--- src/rtl/pvs_pkg.sv ---
// Shared constants, FSM state encoding and vector word layout for pattern_vector_sequencer.
// Vector word layout, MSB to LSB: {wft, wfc, rpt, last}.
package pvs_pkg;

    localparam int unsigned PVS_NUM_SIG = 23;
    localparam int unsigned PVS_WFC_W   = 8;
    localparam int unsigned PVS_WFT_W   = 4;
    localparam int unsigned PVS_DEPTH   = 4;
    localparam int unsigned PVS_RPT_W   = 16;

    typedef enum logic [2:0] {
        StIdle,
        StLoad,
        StHigh,
        StLow,
        StStall
    } pvs_state_e;

    function automatic int unsigned vec_word_width(int unsigned wft_w, int unsigned wfc_bits);
        return wft_w + wfc_bits + PVS_RPT_W + 1;
    endfunction

endpackage

--- src/rtl/pattern_vector_sequencer_if.sv ---
// Vector-loader handshake into the sequencer: master = loader, slave = sequencer.
interface pattern_vector_sequencer_if #(
    parameter int unsigned WFT_W    = 4,
    parameter int unsigned WFC_BITS = 184
);
    logic                vec_valid;
    logic                vec_ready;
    logic [WFT_W-1:0]    vec_wft;
    logic [0:WFC_BITS-1] vec_wfc;
    logic [15:0]         vec_rpt;
    logic                vec_last;

    modport master (
        output vec_valid, vec_wft, vec_wfc, vec_rpt, vec_last,
        input  vec_ready
    );

    modport slave (
        input  vec_valid, vec_wft, vec_wfc, vec_rpt, vec_last,
        output vec_ready
    );
endinterface

--- src/rtl/pvs_vec_fifo.sv ---
// Synchronous vector FIFO with first-word-fall-through head and registered ready (not full).
module pvs_vec_fifo #(
    parameter int unsigned WIDTH = 205,
    parameter int unsigned DEPTH = 4
) (
    input  logic             clk,
    input  logic             rst,
    input  logic             push,
    input  logic [WIDTH-1:0] push_data,
    input  logic             pop,
    output logic [WIDTH-1:0] head,
    output logic             empty,
    output logic             ready
);
    localparam int unsigned AW = $clog2(DEPTH);

    logic [WIDTH-1:0] mem_q [DEPTH];
    logic [AW-1:0]    wr_q, rd_q;
    logic [AW:0]      count_q, count_d;
    logic             ready_q, do_push, do_pop;

    assign do_push = push && ready_q;
    assign do_pop  = pop && (count_q != '0);
    assign count_d = count_q + (AW+1)'(do_push) - (AW+1)'(do_pop);

    always_ff @(posedge clk) begin
        if (rst) begin
            wr_q    <= '0;
            rd_q    <= '0;
            count_q <= '0;
            ready_q <= 1'b0;
        end else begin
            if (do_push) wr_q <= wr_q + AW'(1);
            if (do_pop)  rd_q <= rd_q + AW'(1);
            count_q <= count_d;
            // Ready looks one push ahead so it never admits a word into a full FIFO.
            ready_q <= (count_d != (AW+1)'(DEPTH));
        end
    end

    always_ff @(posedge clk) begin
        if (do_push) mem_q[wr_q] <= push_data;
    end

    assign head  = mem_q[rd_q];
    assign empty = (count_q == '0);
    assign ready = ready_q;
endmodule

--- src/rtl/pattern_vector_sequencer.sv ---
// Tester-cycle source: buffers vectors and drives tester_sync/wft/wfc with programmable widths.
// Optional PVS_SIGNATURE_EN adds a 16-bit running signature of emitted vectors.
module pattern_vector_sequencer
    import pvs_pkg::*;
#(
    parameter int unsigned NUM_SIG = PVS_NUM_SIG,
    parameter int unsigned WFC_W   = PVS_WFC_W,
    parameter int unsigned WFT_W   = PVS_WFT_W,
    parameter int unsigned DEPTH   = PVS_DEPTH
) (
    input  logic                       clk,
    input  logic                       rst,
    input  logic                       start,
    input  logic                       stop,
    input  logic [7:0]                 hi_cyc,
    input  logic [7:0]                 lo_cyc,
    pattern_vector_sequencer_if.slave  vec,
    output logic                       tester_sync,
    output logic [WFT_W-1:0]           wft,
    output logic [0:NUM_SIG*WFC_W-1]   wfc,
    output logic                       busy,
    output logic                       done,
    output logic                       underrun,
`ifdef PVS_SIGNATURE_EN
    output logic [15:0]                signature,
`endif
    output logic [31:0]                vec_count
);
    localparam int unsigned WfcBits = NUM_SIG * WFC_W;
    localparam int unsigned VecW    = vec_word_width(WFT_W, WfcBits);

    logic [VecW-1:0]      push_word, head_word;
    logic                 fifo_empty, fifo_ready, pop;
    logic [WFT_W-1:0]     head_wft;
    logic [0:WfcBits-1]   head_wfc;
    logic [PVS_RPT_W-1:0] head_rpt;
    logic                 head_last;

    pvs_state_e           state_q;
    logic [7:0]           cnt_q, hi_q, lo_q, hi_eff, lo_eff;
    logic [PVS_RPT_W-1:0] rpt_q;
    logic                 last_q, stop_q, sync_q, done_q, underrun_q;
    logic [WFT_W-1:0]     wft_q;
    logic [0:WfcBits-1]   wfc_q;
    logic [31:0]          count_q;
    logic                 stop_req, enter_high;

    assign push_word = {vec.vec_wft, vec.vec_wfc, vec.vec_rpt, vec.vec_last};
    assign {head_wft, head_wfc, head_rpt, head_last} = head_word;
    assign vec.vec_ready = fifo_ready;

    // Outputs are loaded from the FIFO head on entry to LOAD; the pop itself happens in LOAD.
    assign pop = (state_q == StLoad);

    pvs_vec_fifo #(
        .WIDTH (VecW),
        .DEPTH (DEPTH)
    ) u_fifo (
        .clk       (clk),
        .rst       (rst),
        .push      (vec.vec_valid),
        .push_data (push_word),
        .pop       (pop),
        .head      (head_word),
        .empty     (fifo_empty),
        .ready     (fifo_ready)
    );

    assign hi_eff     = (hi_cyc == '0) ? 8'd1 : hi_cyc;
    assign lo_eff     = (lo_cyc == '0) ? 8'd1 : lo_cyc;
    assign stop_req   = stop_q || stop;
    assign enter_high = (state_q == StLoad) ||
                        ((state_q == StLow) && (cnt_q == '0) && (rpt_q != '0));

    always_ff @(posedge clk) begin
        if (rst) begin
            state_q    <= StIdle;
            cnt_q      <= '0;
            hi_q       <= 8'd1;
            lo_q       <= 8'd1;
            rpt_q      <= '0;
            last_q     <= 1'b0;
            stop_q     <= 1'b0;
            sync_q     <= 1'b0;
            done_q     <= 1'b0;
            underrun_q <= 1'b0;
            wft_q      <= '0;
            wfc_q      <= '0;
            count_q    <= '0;
        end else begin
            if (stop) stop_q <= 1'b1;
            if (enter_high) begin
                sync_q  <= 1'b1;
                count_q <= count_q + 32'd1;
            end
            case (state_q)
                StIdle: begin
                    if (start) begin
                        done_q     <= 1'b0;
                        underrun_q <= 1'b0;
                        count_q    <= '0;
                        stop_q     <= 1'b0;
                        state_q    <= fifo_empty ? StStall : StLoad;
                        if (!fifo_empty) begin
                            wft_q  <= head_wft;
                            wfc_q  <= head_wfc;
                            rpt_q  <= head_rpt;
                            last_q <= head_last;
                        end
                    end
                end
                StLoad: begin
                    hi_q    <= hi_eff;
                    lo_q    <= lo_eff;
                    cnt_q   <= hi_eff - 8'd1;
                    state_q <= StHigh;
                end
                StHigh: begin
                    if (cnt_q == '0) begin
                        sync_q  <= 1'b0;
                        cnt_q   <= lo_q - 8'd1;
                        state_q <= StLow;
                    end else begin
                        cnt_q <= cnt_q - 8'd1;
                    end
                end
                StLow: begin
                    if (cnt_q != '0) begin
                        cnt_q <= cnt_q - 8'd1;
                    end else if (rpt_q != '0) begin
                        rpt_q   <= rpt_q - 16'd1;
                        cnt_q   <= hi_q - 8'd1;
                        state_q <= StHigh;
                    end else if (last_q) begin
                        done_q  <= 1'b1;
                        state_q <= StIdle;
                    end else if (stop_req) begin
                        state_q <= StIdle;
                    end else if (!fifo_empty) begin
                        wft_q   <= head_wft;
                        wfc_q   <= head_wfc;
                        rpt_q   <= head_rpt;
                        last_q  <= head_last;
                        state_q <= StLoad;
                    end else begin
                        underrun_q <= 1'b1;
                        state_q    <= StStall;
                    end
                end
                StStall: begin
                    if (stop_req) begin
                        state_q <= StIdle;
                    end else if (!fifo_empty) begin
                        wft_q   <= head_wft;
                        wfc_q   <= head_wfc;
                        rpt_q   <= head_rpt;
                        last_q  <= head_last;
                        state_q <= StLoad;
                    end
                end
                default: state_q <= StIdle;
            endcase
        end
    end

`ifdef PVS_SIGNATURE_EN
    localparam int unsigned SigW    = WFT_W + WfcBits;
    localparam int unsigned SigPadW = ((SigW + 15) / 16) * 16;

    logic [SigPadW-1:0] sig_word;
    logic [15:0]        sig_fold, sig_q;

    // Zero padding sits at the LSB end of the folded word.
    always_comb begin
        sig_word = SigPadW'({wft_q, wfc_q}) << (SigPadW - SigW);
        sig_fold = '0;
        for (int i = 0; i < int'(SigPadW / 16); i++) sig_fold ^= sig_word[16*i +: 16];
    end

    always_ff @(posedge clk) begin
        if (rst) begin
            sig_q <= '0;
        end else if ((state_q == StIdle) && start) begin
            sig_q <= '0;
        end else if (enter_high) begin
            sig_q <= {sig_q[14:0], sig_q[15]} ^ sig_fold;
        end
    end

    assign signature = sig_q;
`endif

    assign tester_sync = sync_q;
    assign wft         = wft_q;
    assign wfc         = wfc_q;
    assign busy        = (state_q != StIdle);
    assign done        = done_q;
    assign underrun    = underrun_q;
    assign vec_count   = count_q;
endmodule
--- src/flat_wrapper.sv ---
// flat-port wrapper written by rule: the top's interface ports become plain ports
module pattern_vector_sequencer_flat import pvs_pkg::*;
#(
    parameter int unsigned NUM_SIG = PVS_NUM_SIG,
    parameter int unsigned WFC_W   = PVS_WFC_W,
    parameter int unsigned WFT_W   = PVS_WFT_W,
    parameter int unsigned DEPTH   = PVS_DEPTH
)
  (clk, rst, start, stop, hi_cyc, lo_cyc, tester_sync, wft, wfc, busy, done, underrun, vec_count, vec_vec_valid, vec_vec_wft, vec_vec_wfc, vec_vec_rpt, vec_vec_last, vec_vec_ready);
  pattern_vector_sequencer_if #(.WFT_W(WFT_W)) vec_i ();
  input  logic clk;
  input  logic rst;
  input  logic start;
  input  logic stop;
  input  logic [7:0] hi_cyc;
  input  logic [7:0] lo_cyc;
  output logic tester_sync;
  output logic [WFT_W-1:0] wft;
  output logic [0:NUM_SIG*WFC_W-1] wfc;
  output logic busy;
  output logic done;
  output logic underrun;
  output logic [31:0] vec_count;
  input wire logic [$bits(vec_i.vec_valid)-1:0] vec_vec_valid;
  input wire logic [$bits(vec_i.vec_wft)-1:0] vec_vec_wft;
  input wire logic [$bits(vec_i.vec_wfc)-1:0] vec_vec_wfc;
  input wire logic [$bits(vec_i.vec_rpt)-1:0] vec_vec_rpt;
  input wire logic [$bits(vec_i.vec_last)-1:0] vec_vec_last;
  output wire logic [$bits(vec_i.vec_ready)-1:0] vec_vec_ready;
  assign vec_i.vec_valid = vec_vec_valid;
  assign vec_i.vec_wft = vec_vec_wft;
  assign vec_i.vec_wfc = vec_vec_wfc;
  assign vec_i.vec_rpt = vec_vec_rpt;
  assign vec_i.vec_last = vec_vec_last;
  assign vec_vec_ready = vec_i.vec_ready;
  pattern_vector_sequencer #(.NUM_SIG(NUM_SIG), .WFC_W(WFC_W), .WFT_W(WFT_W), .DEPTH(DEPTH)) u_core (.clk(clk), .rst(rst), .start(start), .stop(stop), .hi_cyc(hi_cyc), .lo_cyc(lo_cyc), .vec(vec_i), .tester_sync(tester_sync), .wft(wft), .wfc(wfc), .busy(busy), .done(done), .underrun(underrun), .vec_count(vec_count));
endmodule
--- config.mk ---
export PLATFORM = asap7
export DESIGN_NAME = pattern_vector_sequencer_flat
export DESIGN_NICKNAME = d
export VERILOG_FILES = /design/src/rtl/pvs_pkg.sv /design/src/rtl/pattern_vector_sequencer_if.sv /design/src/rtl/pvs_vec_fifo.sv /design/src/rtl/pattern_vector_sequencer.sv /design/src/flat_wrapper.sv
export SDC_FILE = /design/constraint.sdc
export NUM_CORES = 1
export LEC_CHECK = 0
export BUFFER_PORTS_ARGS = -buffer_cell BUFx2_ASAP7_75t_R
export CAP_MARGIN = 20
export CORE_UTILIZATION = 40
export CORNER = TC
export DETAILED_ROUTE_END_ITERATION = 8
export PLACE_DENSITY = 0.56
export RECOVER_POWER = 100
export SLEW_MARGIN = 15
export SYNTH_ARGS = -nofsm -noshare
export SYNTH_HDL_FRONTEND = slang
export SYNTH_SLANG_ARGS = --single-unit
--- constraint.sdc ---
# times in ps, capacitances in fF
create_clock -name clk -period 530 [get_ports clk]
set_input_delay 53 -clock clk [delete_from_list [all_inputs] [get_ports clk]]
set_output_delay 53 -clock clk [all_outputs]
set_load 1 [all_outputs]
==> summary.txt, run 1 <==
Synth
  • Register area share after synthesis: 45.2%
  • Post-Syn Area per Cell: 0.128 sq um
  • Netlist cell types: 42
  • Syn_nets: 5749
  • Cell Area, Synth: 709 sq um
  • Synthesized instance count: 5522
  • Synthesis warning total: 1
  • FF+latch count, synth: 1098

Drt
  • Vias per Instance: 7.07
  • Via count: 50000
  • ANT nets after route: 0
  • WL final: 15.9 mm
  • Drt first-iter violations: 979
  • Drt pass-1 iters: 4
  • Drc violations: 0
  • Routed len/inst: 2.25 um

Final layout
  • Final instance area: 825 sq um
  • Commonest non-fill, non-tap cell in the layout: BUFx2
  • Share of cells above drive strength 1: 35.1%
  • ANT cells: 0
  • Area delta synth->final: 16.3%
  • Most frequent cells in the layout: BUFx2 (1441), DFFHQNx1 (1096), AO21x1 (1076), NOR2x1 (834), INVx1 (493)
  • Fill count: 9071
  • Post-route core utilization: 46.9%
  • Nets: 6871

Timing
  • Fin. Hold Viols: 0
  • Max-slew violations: 151
  • Final worst-path cycle share: 91.6%
  • Worst slew pin tran: 358 ps
  • Setup TNS: 0 ps
  • Worst Setup Slack, final: 44.7 ps
  • Finish-stage setup viols: 0
  • Final min period: 485 ps
  • FMAX: 2060 MHz
  • Clock skew: 14.9 ps
  • Slew HR: -12.0%
  • RSZ-0062 raised after global routing: false

Hold path
  • Hold Path End: u_core.u_fifo.mem_q[2][175]
  • Worst hold path type: primary input to flop
  • HP Start: vec_vec_wfc[158]
  • Hold depth: 5

Placement
  • Placed cell areas: 732 sq um
  • PortBufs: 450
  • Dpl ws: 87.6 ps
  • RePlAce Congestion: 0.550
  • DP Wirelength: 9.87 mm

Setup path
  • Reg-to-reg startpoint: u_core.cnt_q[0]
  • CP Class: flop to flop
  • WP data required: 625 ps
  • Critical Path Fanout Max: 52
  • FF-to-FF End: u_core.wfc[127]
  • Slowest-stage cell, CP: DFFHQNx1
  • Critical path data arrival time: 580 ps
  • Reg2reg setup slack: 45 ps
  • CP delay by family, top: simple AND/OR/NAND/NOR gates
  • CP Buf/Inv Count: 2
  • CP endpoint kind: flop
  • Cell Chain, Critical Path: AND5x1 > NAND2x2 > OA21x2 > OR5x1 > BUFx2 > BUFx6f > NAND2x1 > OA211x2
  • Reg2Reg Depth: 8
  • Critical Path Max Stage Delay: 82 ps
  • Startpoint Class: flop

Power
  • Cell Pwr Density: 14200 nW/um^2
  • Worst VDD drop: 4.61 mV
  • Pleak: 733 nW
  • Final total power: 11.7 mW

Job
  • MaxCap Viol Count: 0

Clock network
  • Worst-Skew Late Latency: 115 ps
  • TritonCTS clock tree: done
  • CTS clk-pin slew, worst paths: 25 ps
  • CTS root buf: BUFx8
  • H-tree Lvls: 2
  • Clock Sinks: 1098
  • Clock buffer count from CTS: 60
  • Clock buffer depth: 3

Floorplanning
  • Die area: 1940 sq um
  • Standard-cell rows: 155
  • Initial Utilization: 40.3%
  • Core area: 1760 sq um
  • Boundary Pins: 451
  • Chip width: 44.1 um
  • Die Height: 44.1 um

Global route
  • Vias in the first global route: 46300
  • Gr usage total: 9.53%
  • First-pass GRT wire length: 24.6 mm
  • Largest net degree at the start of global routing: 99
  • GRT overflow: 0

Outcome
  • Failing checks: slew limit
  • Outcome: finished with violations
power breakdown:
| group | internal (mW) | total (mW) | switching, mW |
|---|---|---|---|
| clock | 1.00 | 1.89 | 0.892 |
| combinational | 2.54 | 4.50 | 1.96 |
| sequential | 4.48 | 5.33 | 0.844 |
| total | 8.03 | 11.7 | 3.69 |
metal layers:
metal,routed length (um),share of wire (%),track usage [%],vias to the layer above
M7,0,0,0,-
M5,375,2.4,1.53,0
M2,7210,45,24.5,27400
M4,995,6.3,1.67,315
M6,0,0,0,0
M1,-,-,-,20500
M3,7340,46,18.8,1897
cell type report:
| cell class | count | area [sq um] | area share, % |
|---|---|---|---|
| sequential | 1098 | 320 | 38.8 |
| tap | 388 | 11.3 | 1.37 |
| clock inverter | 16 | 2.42 | 0.293 |
| multi-input combinational | 3509 | 334 | 40.4 |
| timing repair buffer | 1479 | 111 | 13.4 |
| inverter | 496 | 21.8 | 2.64 |
| clock buffer | 94 | 24.9 | 3.02 |
through the flow:
step | cells | hold WS [ps]
after floorplan | 5522 | 51.6
after global placement | 6036 | 53.7
after detailed placement | 6036 | 54.2
after CTS | 7080 | 0.00322
after global routing | 7080 | 1.99
final | 7080 | 12.4
worst register-to-register path: cells and delay by family, from the launching register on:
| kind | cells | stage delay, ps |
|---|---|---|
| buf+inv | 2 | 100 |
| compound gates | 2 | 76 |
| flops | 1 | 82 |
| simple gates | 4 | 207 |
synth_stat cells:
library cell	instances	area share, %
BUFx3	16	0.20
NOR2x1	834	10
OR3x1	48	0.59
NOR3x1	3	0.068
AND2x2	64	0.79
AND3x1	50	0.62
BUFx6f	3	0.062
OA33x2	1	0.021
NAND3x1	1	0.023
AO31x2	1	0.033
AO211x2	1	0.033
OA21x2	30	0.43
AND5x1	6	0.099
OR2x2	191	2.4
BUFx12f	11	0.41
AOI221x1	7	0.20
OAI21x1	197	3.2
AO222x2	3	0.074
OA211x2	424	7.0
BUFx4f	3	0.049
OR4x1	19	0.27
OA221x2	1	0.033
XNOR2x2	26	0.59
AND5x2	2	0.082
XOR2x2	9	0.20
AO22x2	1	0.021
AO221x1	9	0.19
NAND2x2	1	0.021
AOI21x1	20	0.33
BUFx2	386	4.0
AO32x1	15	0.25
AOI22x1	1	0.021
INVx1	496	3.1
AO21x1	1076	13
AOI211x1	2	0.049
FAx1	1	0.029
OR5x1	8	0.13
NAND2x1	437	5.4
AND4x1	13	0.19
OA31x2	3	0.093
DFFHQNx1	1098	45
OAI22x1	4	0.082
worst max-delay path by stage:
stage / startpoint / to / slack (ps) / cells after the start
finish: u_core.cnt_q[0] / u_core.wfc[127] / 45 / 8
global route: u_core.u_fifo.ready / u_core.u_fifo.mem_q[2][65] / 30 / 8
CTS: u_core.cnt_q[0] / u_core.wfc[119] / 77 / 8
detailed placement: u_core.cnt_q[0] / u_core.wfc[107] / 88 / 8
global placement: u_core.cnt_q[0] / u_core.wfc[106] / 91 / 8
floorplan: u_core.cnt_q[2] / u_core.wfc[10] / 148 / 10
sequential cells by signal, indices dropped and copies added, names as in the netlist, named ones only:
name,count
u_core.u_fifo.count_q,3
u_core.u_fifo.wr_q,2
u_core.u_fifo.mem_q,820
u_core.last_q,1
u_core.stop_q,1
u_core.u_fifo.ready,1
u_core.state_q,3
u_core.lo_q,8
u_core.wfc,184
u_core.cnt_q,8
u_core.wft,4
u_core.rpt_q,16
u_core.done,1
u_core.hi_q,8
u_core.vec_count,32
u_core.tester_sync,1
u_core.underrun,1
u_core.u_fifo.rd_q,2
cell families after synthesis:
| family | count (synthesis) | share of synthesized area, % |
|---|---|---|
| flops | 1098 | 45.2 |
| buf+inv | 915 | 7.75 |
| compound gates | 1796 | 25.3 |
| xor+xnor | 35 | 0.792 |
| fa+ha+maj | 1 | 0.0288 |
| simple gates | 1677 | 20.9 |
timing repair:
item,4_1_cts,5_1_grt
resized for setup,0,0
hold endpoints to repair,853,0
setup buffers,0,0
hold buffers,934,0
Power figures use the tool's default switching activity.
==> run 2, diff against run 1 <==
--- a/config.mk
+++ b/config.mk
@@ -5,12 +5,12 @@
 export SDC_FILE = /design/constraint.sdc
 export NUM_CORES = 1
 export LEC_CHECK = 0
-export BUFFER_PORTS_ARGS = -buffer_cell BUFx2_ASAP7_75t_R
 export CAP_MARGIN = 20
 export CORE_UTILIZATION = 40
 export CORNER = TC
 export DETAILED_ROUTE_END_ITERATION = 8
-export PLACE_DENSITY = 0.56
+export DONT_BUFFER_PORTS = 1
+export PLACE_DENSITY = 0.54
 export RECOVER_POWER = 100
 export SLEW_MARGIN = 15
 export SYNTH_ARGS = -nofsm -noshare
==> summary.txt, run 2 (same netlist as run 1, synthesis figures left out) <==
Power
  • Cell Pwr Density: 14300 nW/um^2 (+0.73%)
  • Clock power frac: 16.5% (+0.3 points)
  • Pleak: 732 nW (about the same)
  • Final total power: 11.8 mW (+1.0%)
  • Combinational power share: 38.4% (about the same)
  • Sw power: 3.72 mW (+0.66%)
  • Int Pwr: 8.12 mW (+1.2%)
  • Worst VDD drop: 5.10 mV (+11%)
  • Sw frac: 31.4% (-0.12 points)
  • Reg power frac: 45.1% (-0.4 points)

Global route
  • Largest net degree at the start of global routing: 110 (+11%)
  • Gr usage total: 9.61% (+0.084 points)
  • First-pass GRT wire length: 24.5 mm (-0.22%)
  • GRT overflow: 0 (unchanged)
  • Vias in the first global route: 45300 (-2.2%)

Clock network
  • Clock Sinks: 1098 (unchanged)
  • Hold-fix buffers, CTS: 1144 (+22%)
  • CTS root buf: BUFx8
  • Clock buffer count from CTS: 61 (+1.7%)
  • Post-CTS Setup Repair Bufs: 0 (unchanged)
  • Clock buffer depth: 3 (unchanged)
  • TritonCTS clock tree: done
  • CTS resizes: 0 (unchanged)
  • H-tree Lvls: 2 (unchanged)
  • Worst-Skew Late Latency: 117 ps (+2 ps)
  • CTS clk-pin slew, worst paths: 18 ps (-6 ps)

Final layout
  • Post-route core utilization: 47.0% (+0.15 points)
  • Area delta synth->final: 16.7%
  • ANT cells: 0 (unchanged)
  • Max reg flops: 820 (unchanged)
  • Commonest non-fill, non-tap cell in the layout: BUFx2
  • Most frequent cells in the layout: BUFx2 (1453), DFFHQNx1 (1097), AO21x1 (1076), NOR2x1 (834), INVx1 (493)
  • Largest reg by FF count: u_core.u_fifo.mem_q
  • Share of cells above drive strength 1: 35.2% (+0.11 points)
  • Nets: 6878 (+0.10%)

Floorplanning
  • Die area: 1940 sq um (unchanged)
  • Standard-cell rows: 155 (unchanged)
  • Boundary Pins: 451 (unchanged)
  • Core area: 1760 sq um (unchanged)
  • Die Height: 44.1 um (unchanged)
  • Initial Utilization: 40.3% (unchanged)
  • Chip width: 44.1 um (unchanged)

Timing
  • Max-slew violations: 63 (-58%)
  • Clock skew: 15.2 ps (+0.243 ps)
  • Setup TNS: 0 ps (unchanged)
  • Fin. Hold Viols: 0 (unchanged)
  • Final min period: 491 ps (+5.65 ps)
  • RSZ-0062 raised after global routing: false
  • Final worst-path cycle share: 92.6% (+1.1 points)
  • Finish-stage setup viols: 0 (unchanged)
  • FMAX: 2040 MHz (-1.2%)
  • Hold WS: 10.0 ps (-2.38 ps)
  • Slew HR: -9.21% (+2.8 points)
  • Worst slew pin tran: 349 ps (-8.90 ps)

Drt
  • Drt pass-1 iters: 4 (unchanged)
  • WL final: 16.2 mm (+1.7%)
  • Drt first-iter violations: 1067 (+9.0%)
  • Via count: 50400 (+0.71%)
  • Drc violations: 0 (unchanged)
  • Vias per Instance: 7.11 (+0.55%)
  • ANT nets after route: 0 (unchanged)
  • Routed len/inst: 2.28 um (+1.6%)

Setup path
  • Critical path data arrival time: 588 ps (+8 ps)
  • CP Class: flop to flop
  • CP endpoint kind: flop
  • Reg2reg setup slack: 39 ps (-6 ps)
  • WP data required: 627 ps (+2 ps)
  • Startpoint Class: flop
  • Critical Path Fanout Max: 32 (-38%)

Placement
  • RePlAce Congestion: 0.551 (+0.13%)
  • PortBufs: 0 (-100%)
  • DP Wirelength: 9.81 mm (-0.67%)

Outcome
  • Outcome: finished with violations
  • Failing checks: slew limit

Hold path
  • Worst hold path type: primary input to flop

Job
  • MaxCap Viol Count: 0 (unchanged)
## run 2: changes by cell type in the layout (fill, tap and decap cells not counted), sizes merged
cell | before | now
BUF | 1573 | 1591
CKINVDC | 4 | 3
INV | 508 | 502
## run 2: critical path, cell delays in order, from the launching register on
cell      delay [ps]
DFFHQNx1          78
AND5x1            68
AND5x1            53
NOR2x1            16
OR5x1             58
BUFx6f            31
BUFx2             75
NAND2x1           27
OA211x2           30
## run 2: per-layer routing
metal	vias to the layer above	track usage, %	routed length [um]
M7	-	0	0
M6	0	0	0
M5	0	1.91	441
M4	339	2.08	1060
M3	2040	18.7	7450
M2	27500	24.3	7240
M1	20500	-	-
## run 2: area by class of cell
class	instances	area, sq um
Inverter	496	21.8
Fill cell	8996	933
Tap cell	388	11.3
Sequential cell	1098	320
Timing Repair Buffer	1485	112
Clock inverter	9	1.60
Multi-Input combinational cell	3509	334
Clock buffer	106	26.8
## run 2: stage by stage
stage	worst slack (ps)	cell area (sq um)	instances
2_1_floorplan	148	709	5522
3_3_place_gp	76.1	700	5596
3_5_place_dp	71.2	700	5596
4_1_cts	64.4	812	6855
5_1_grt	23.9	827	7091
6_report	39.1	827	7091
## run 2: power by group through the flow
stage               combinational, mW  sequential [mW]  clock (mW)
global route                     4.81             5.40        2.05
CTS                              4.47             5.34        1.99
floorplan                        3.67             5.33           0
global placement                 3.89             5.44           0
detailed placement               3.91             5.43           0
finish                           4.55             5.34        1.96
## run 2: final timing paths
kind / from / endpoint / depth (start not counted)
setup / recovery: u_core.rpt_q[0] / u_core.wfc[148] / 8
hold reg to reg: u_core.done / u_core.done / 1
hold / removal: stop / u_core.state_q[2] / 5
setup reg to reg: u_core.rpt_q[0] / u_core.wfc[148] / 8
==> run 3, diff against run 2 <==
--- a/config.mk
+++ b/config.mk
@@ -10,7 +10,7 @@
 export CORNER = TC
 export DETAILED_ROUTE_END_ITERATION = 8
 export DONT_BUFFER_PORTS = 1
-export PLACE_DENSITY = 0.54
+export PLACE_DENSITY = 0.65
 export RECOVER_POWER = 100
 export SLEW_MARGIN = 15
 export SYNTH_ARGS = -nofsm -noshare
==> summary.txt, run 3 (same netlist as run 1, synthesis figures left out) <==
Clock network
  • TritonCTS clock tree: done
  • Clock Sinks: 1098 (unchanged)
  • Clock buffer count from CTS: 60 (-1.6%)
  • CTS root buf: BUFx8
  • Post-CTS Setup Repair Bufs: 0 (unchanged)
  • Clock buffer depth: 3 (unchanged)
  • H-tree Lvls: 2 (unchanged)
  • CTS clk-pin slew, worst paths: 18 ps (about the same)
  • Worst-Skew Late Latency: 118 ps (about the same)

Setup path
  • Critical Path Fanout Max: 60 (+88%)
  • CP endpoint kind: flop
  • CP Class: flop to flop
  • Critical path data arrival time: 594 ps (+6 ps)
  • Startpoint Class: flop
  • WP data required: 626 ps (about the same)

Global route
  • First-pass GRT wire length: 24.2 mm (-1.5%)
  • Vias in the first global route: 46100 (+1.8%)
  • Largest net degree at the start of global routing: 96 (-13%)
  • Gr usage total: 9.34% (-0.27 points)
  • GRT overflow: 0 (unchanged)

Placement
  • DP Wirelength: 9.67 mm (-1.4%)
  • Placed cell areas: 700 sq um (about the same)
  • Placed Cells: 5603 (+0.13%)
  • RePlAce Congestion: 0.558 (+1.3%)
  • PortBufs: 0 (unchanged)

Floorplanning
  • Core area: 1760 sq um (unchanged)
  • Chip width: 44.1 um (unchanged)
  • Boundary Pins: 451 (unchanged)
  • Die area: 1940 sq um (unchanged)
  • Die Height: 44.1 um (unchanged)
  • Initial Utilization: 40.3% (unchanged)
  • Standard-cell rows: 155 (unchanged)

Final layout
  • Post-route core utilization: 46.8% (-0.23 points)
  • Area delta synth->final: 16.1%
  • Fill count: 8379 (-6.9%)
  • Largest reg by FF count: u_core.u_fifo.mem_q
  • Commonest non-fill, non-tap cell in the layout: BUFx2
  • Nets: 6857 (-0.31%)
  • Max reg flops: 820 (unchanged)
  • Share of cells above drive strength 1: 35.0% (-0.24 points)
  • Most frequent cells in the layout: BUFx2 (1421), DFFHQNx1 (1096), AO21x1 (1076), NOR2x1 (834), INVx1 (493)
  • Layout Cells excl Fill: 7066 (-0.35%)
  • Final instance area: 823 sq um (-0.49%)
  • ANT cells: 0 (unchanged)

Timing
  • FMAX: 2010 MHz (-1.4%)
  • Clock skew: 14.6 ps (-0.583 ps)
  • Slew HR: -30.4% (-21 points)
  • Max-slew violations: 147 (+130%)
  • Setup TNS: 0 ps (unchanged)
  • Hold WS: 14.2 ps (+4.19 ps)
  • Fin. Hold Viols: 0 (unchanged)
  • Final worst-path cycle share: 93.9% (+1.3 points)
  • Worst slew pin tran: 417 ps (+67.9 ps)
  • Finish-stage setup viols: 0 (unchanged)
  • Final min period: 498 ps (+6.83 ps)
  • RSZ-0062 raised after global routing: false

Drt
  • ANT nets after route: 0 (unchanged)
  • WL final: 15.8 mm (-2.4%)
  • Vias per Instance: 7.22 (+1.6%)
  • Drt first-iter violations: 1154 (+8.2%)
  • Drt pass-1 iters: 4 (unchanged)
  • Via count: 51000 (+1.3%)
  • Drc violations: 0 (unchanged)
  • Routed len/inst: 2.24 um (-2.1%)

Outcome
  • Outcome: finished with violations
  • Failing checks: slew limit

Job
  • MaxCap Viol Count: 0 (unchanged)

Power
  • Pleak: 727 nW (-0.76%)
  • Cell Pwr Density: 14300 nW/um^2 (-0.22%)
  • Worst VDD drop: 6.14 mV (+20%)

Hold path
  • Worst hold path type: primary input to flop
-- run 3: changes by cell type in the layout (fill, tap and decap cells not counted), moves of 3 or more --
cell | before | now
BUFx4f | 12 | 9
INVx3 | 1 | 4
BUFx10 | 16 | 20
BUFx24 | 11 | 4
BUFx3 | 24 | 33
BUFx6f | 12 | 15
BUFx2 | 1453 | 1421
-- run 3: final timing paths --
kind,cells past startpoint,start,slack [ps],end
max,8,u_core.cnt_q[0],32,u_core.wfc[75]
min,5,vec_vec_wfc[121],14,u_core.u_fifo.mem_q[1][138]
max reg2reg,8,u_core.cnt_q[0],32,u_core.wfc[75]
min reg2reg,1,u_core.done,55,u_core.done
-- run 3: where the power goes --
part / internal (mW) / leakage, nW / switching, mW
Combinational: 2.57 / 440 / 1.98
Clock: 0.980 / 39.6 / 0.882
Sequential: 4.49 / 247 / 0.860
-- run 3: critical path, stage by stage, from the launching register on --
cell	delay, ps
DFFHQNx1	81
AND5x1	74
NAND2x2	31
OA21x2	45
OR5x1	56
BUFx3	31
BUFx6f	39
NAND2x1	31
OA211x2	31
-- run 3: final cells by class --
class                      count  area [sq um]  share of cell area, %
clock buffer                  98          24.6                   2.99
sequential                  1098           320                   38.9
clock inverter                12          2.03                  0.246
timing repair buffer        1465           110                   13.3
inverter                     496          21.8                   2.65
multi-input combinational   3509           334                   40.5
tap                          388          11.3                   1.37
-- run 3: repair_timing --
item	in CTS	in global routing
hold buffers	1143	209
endpoints found under the hold margin	880	137
resized for setup	0	0
-- run 3: metal layers --
metal,GRT usage (%),routed length [um],up-vias
M1,-,-,20400
M2,23.1,6510,27600
M3,18.6,7440,2689
M4,2.13,1430,343
M5,1.71,411,0
M6,0,0,0
M7,0,0,-
-- run 3: stage by stage --
stage          setup WS (ps)  total power, mW
2_1_floorplan            148             9.00
3_3_place_gp            89.5             9.29
3_5_place_dp            84.0             9.32
4_1_cts                 79.7             11.7
5_1_grt                 24.6             12.1
6_report                32.2             11.8
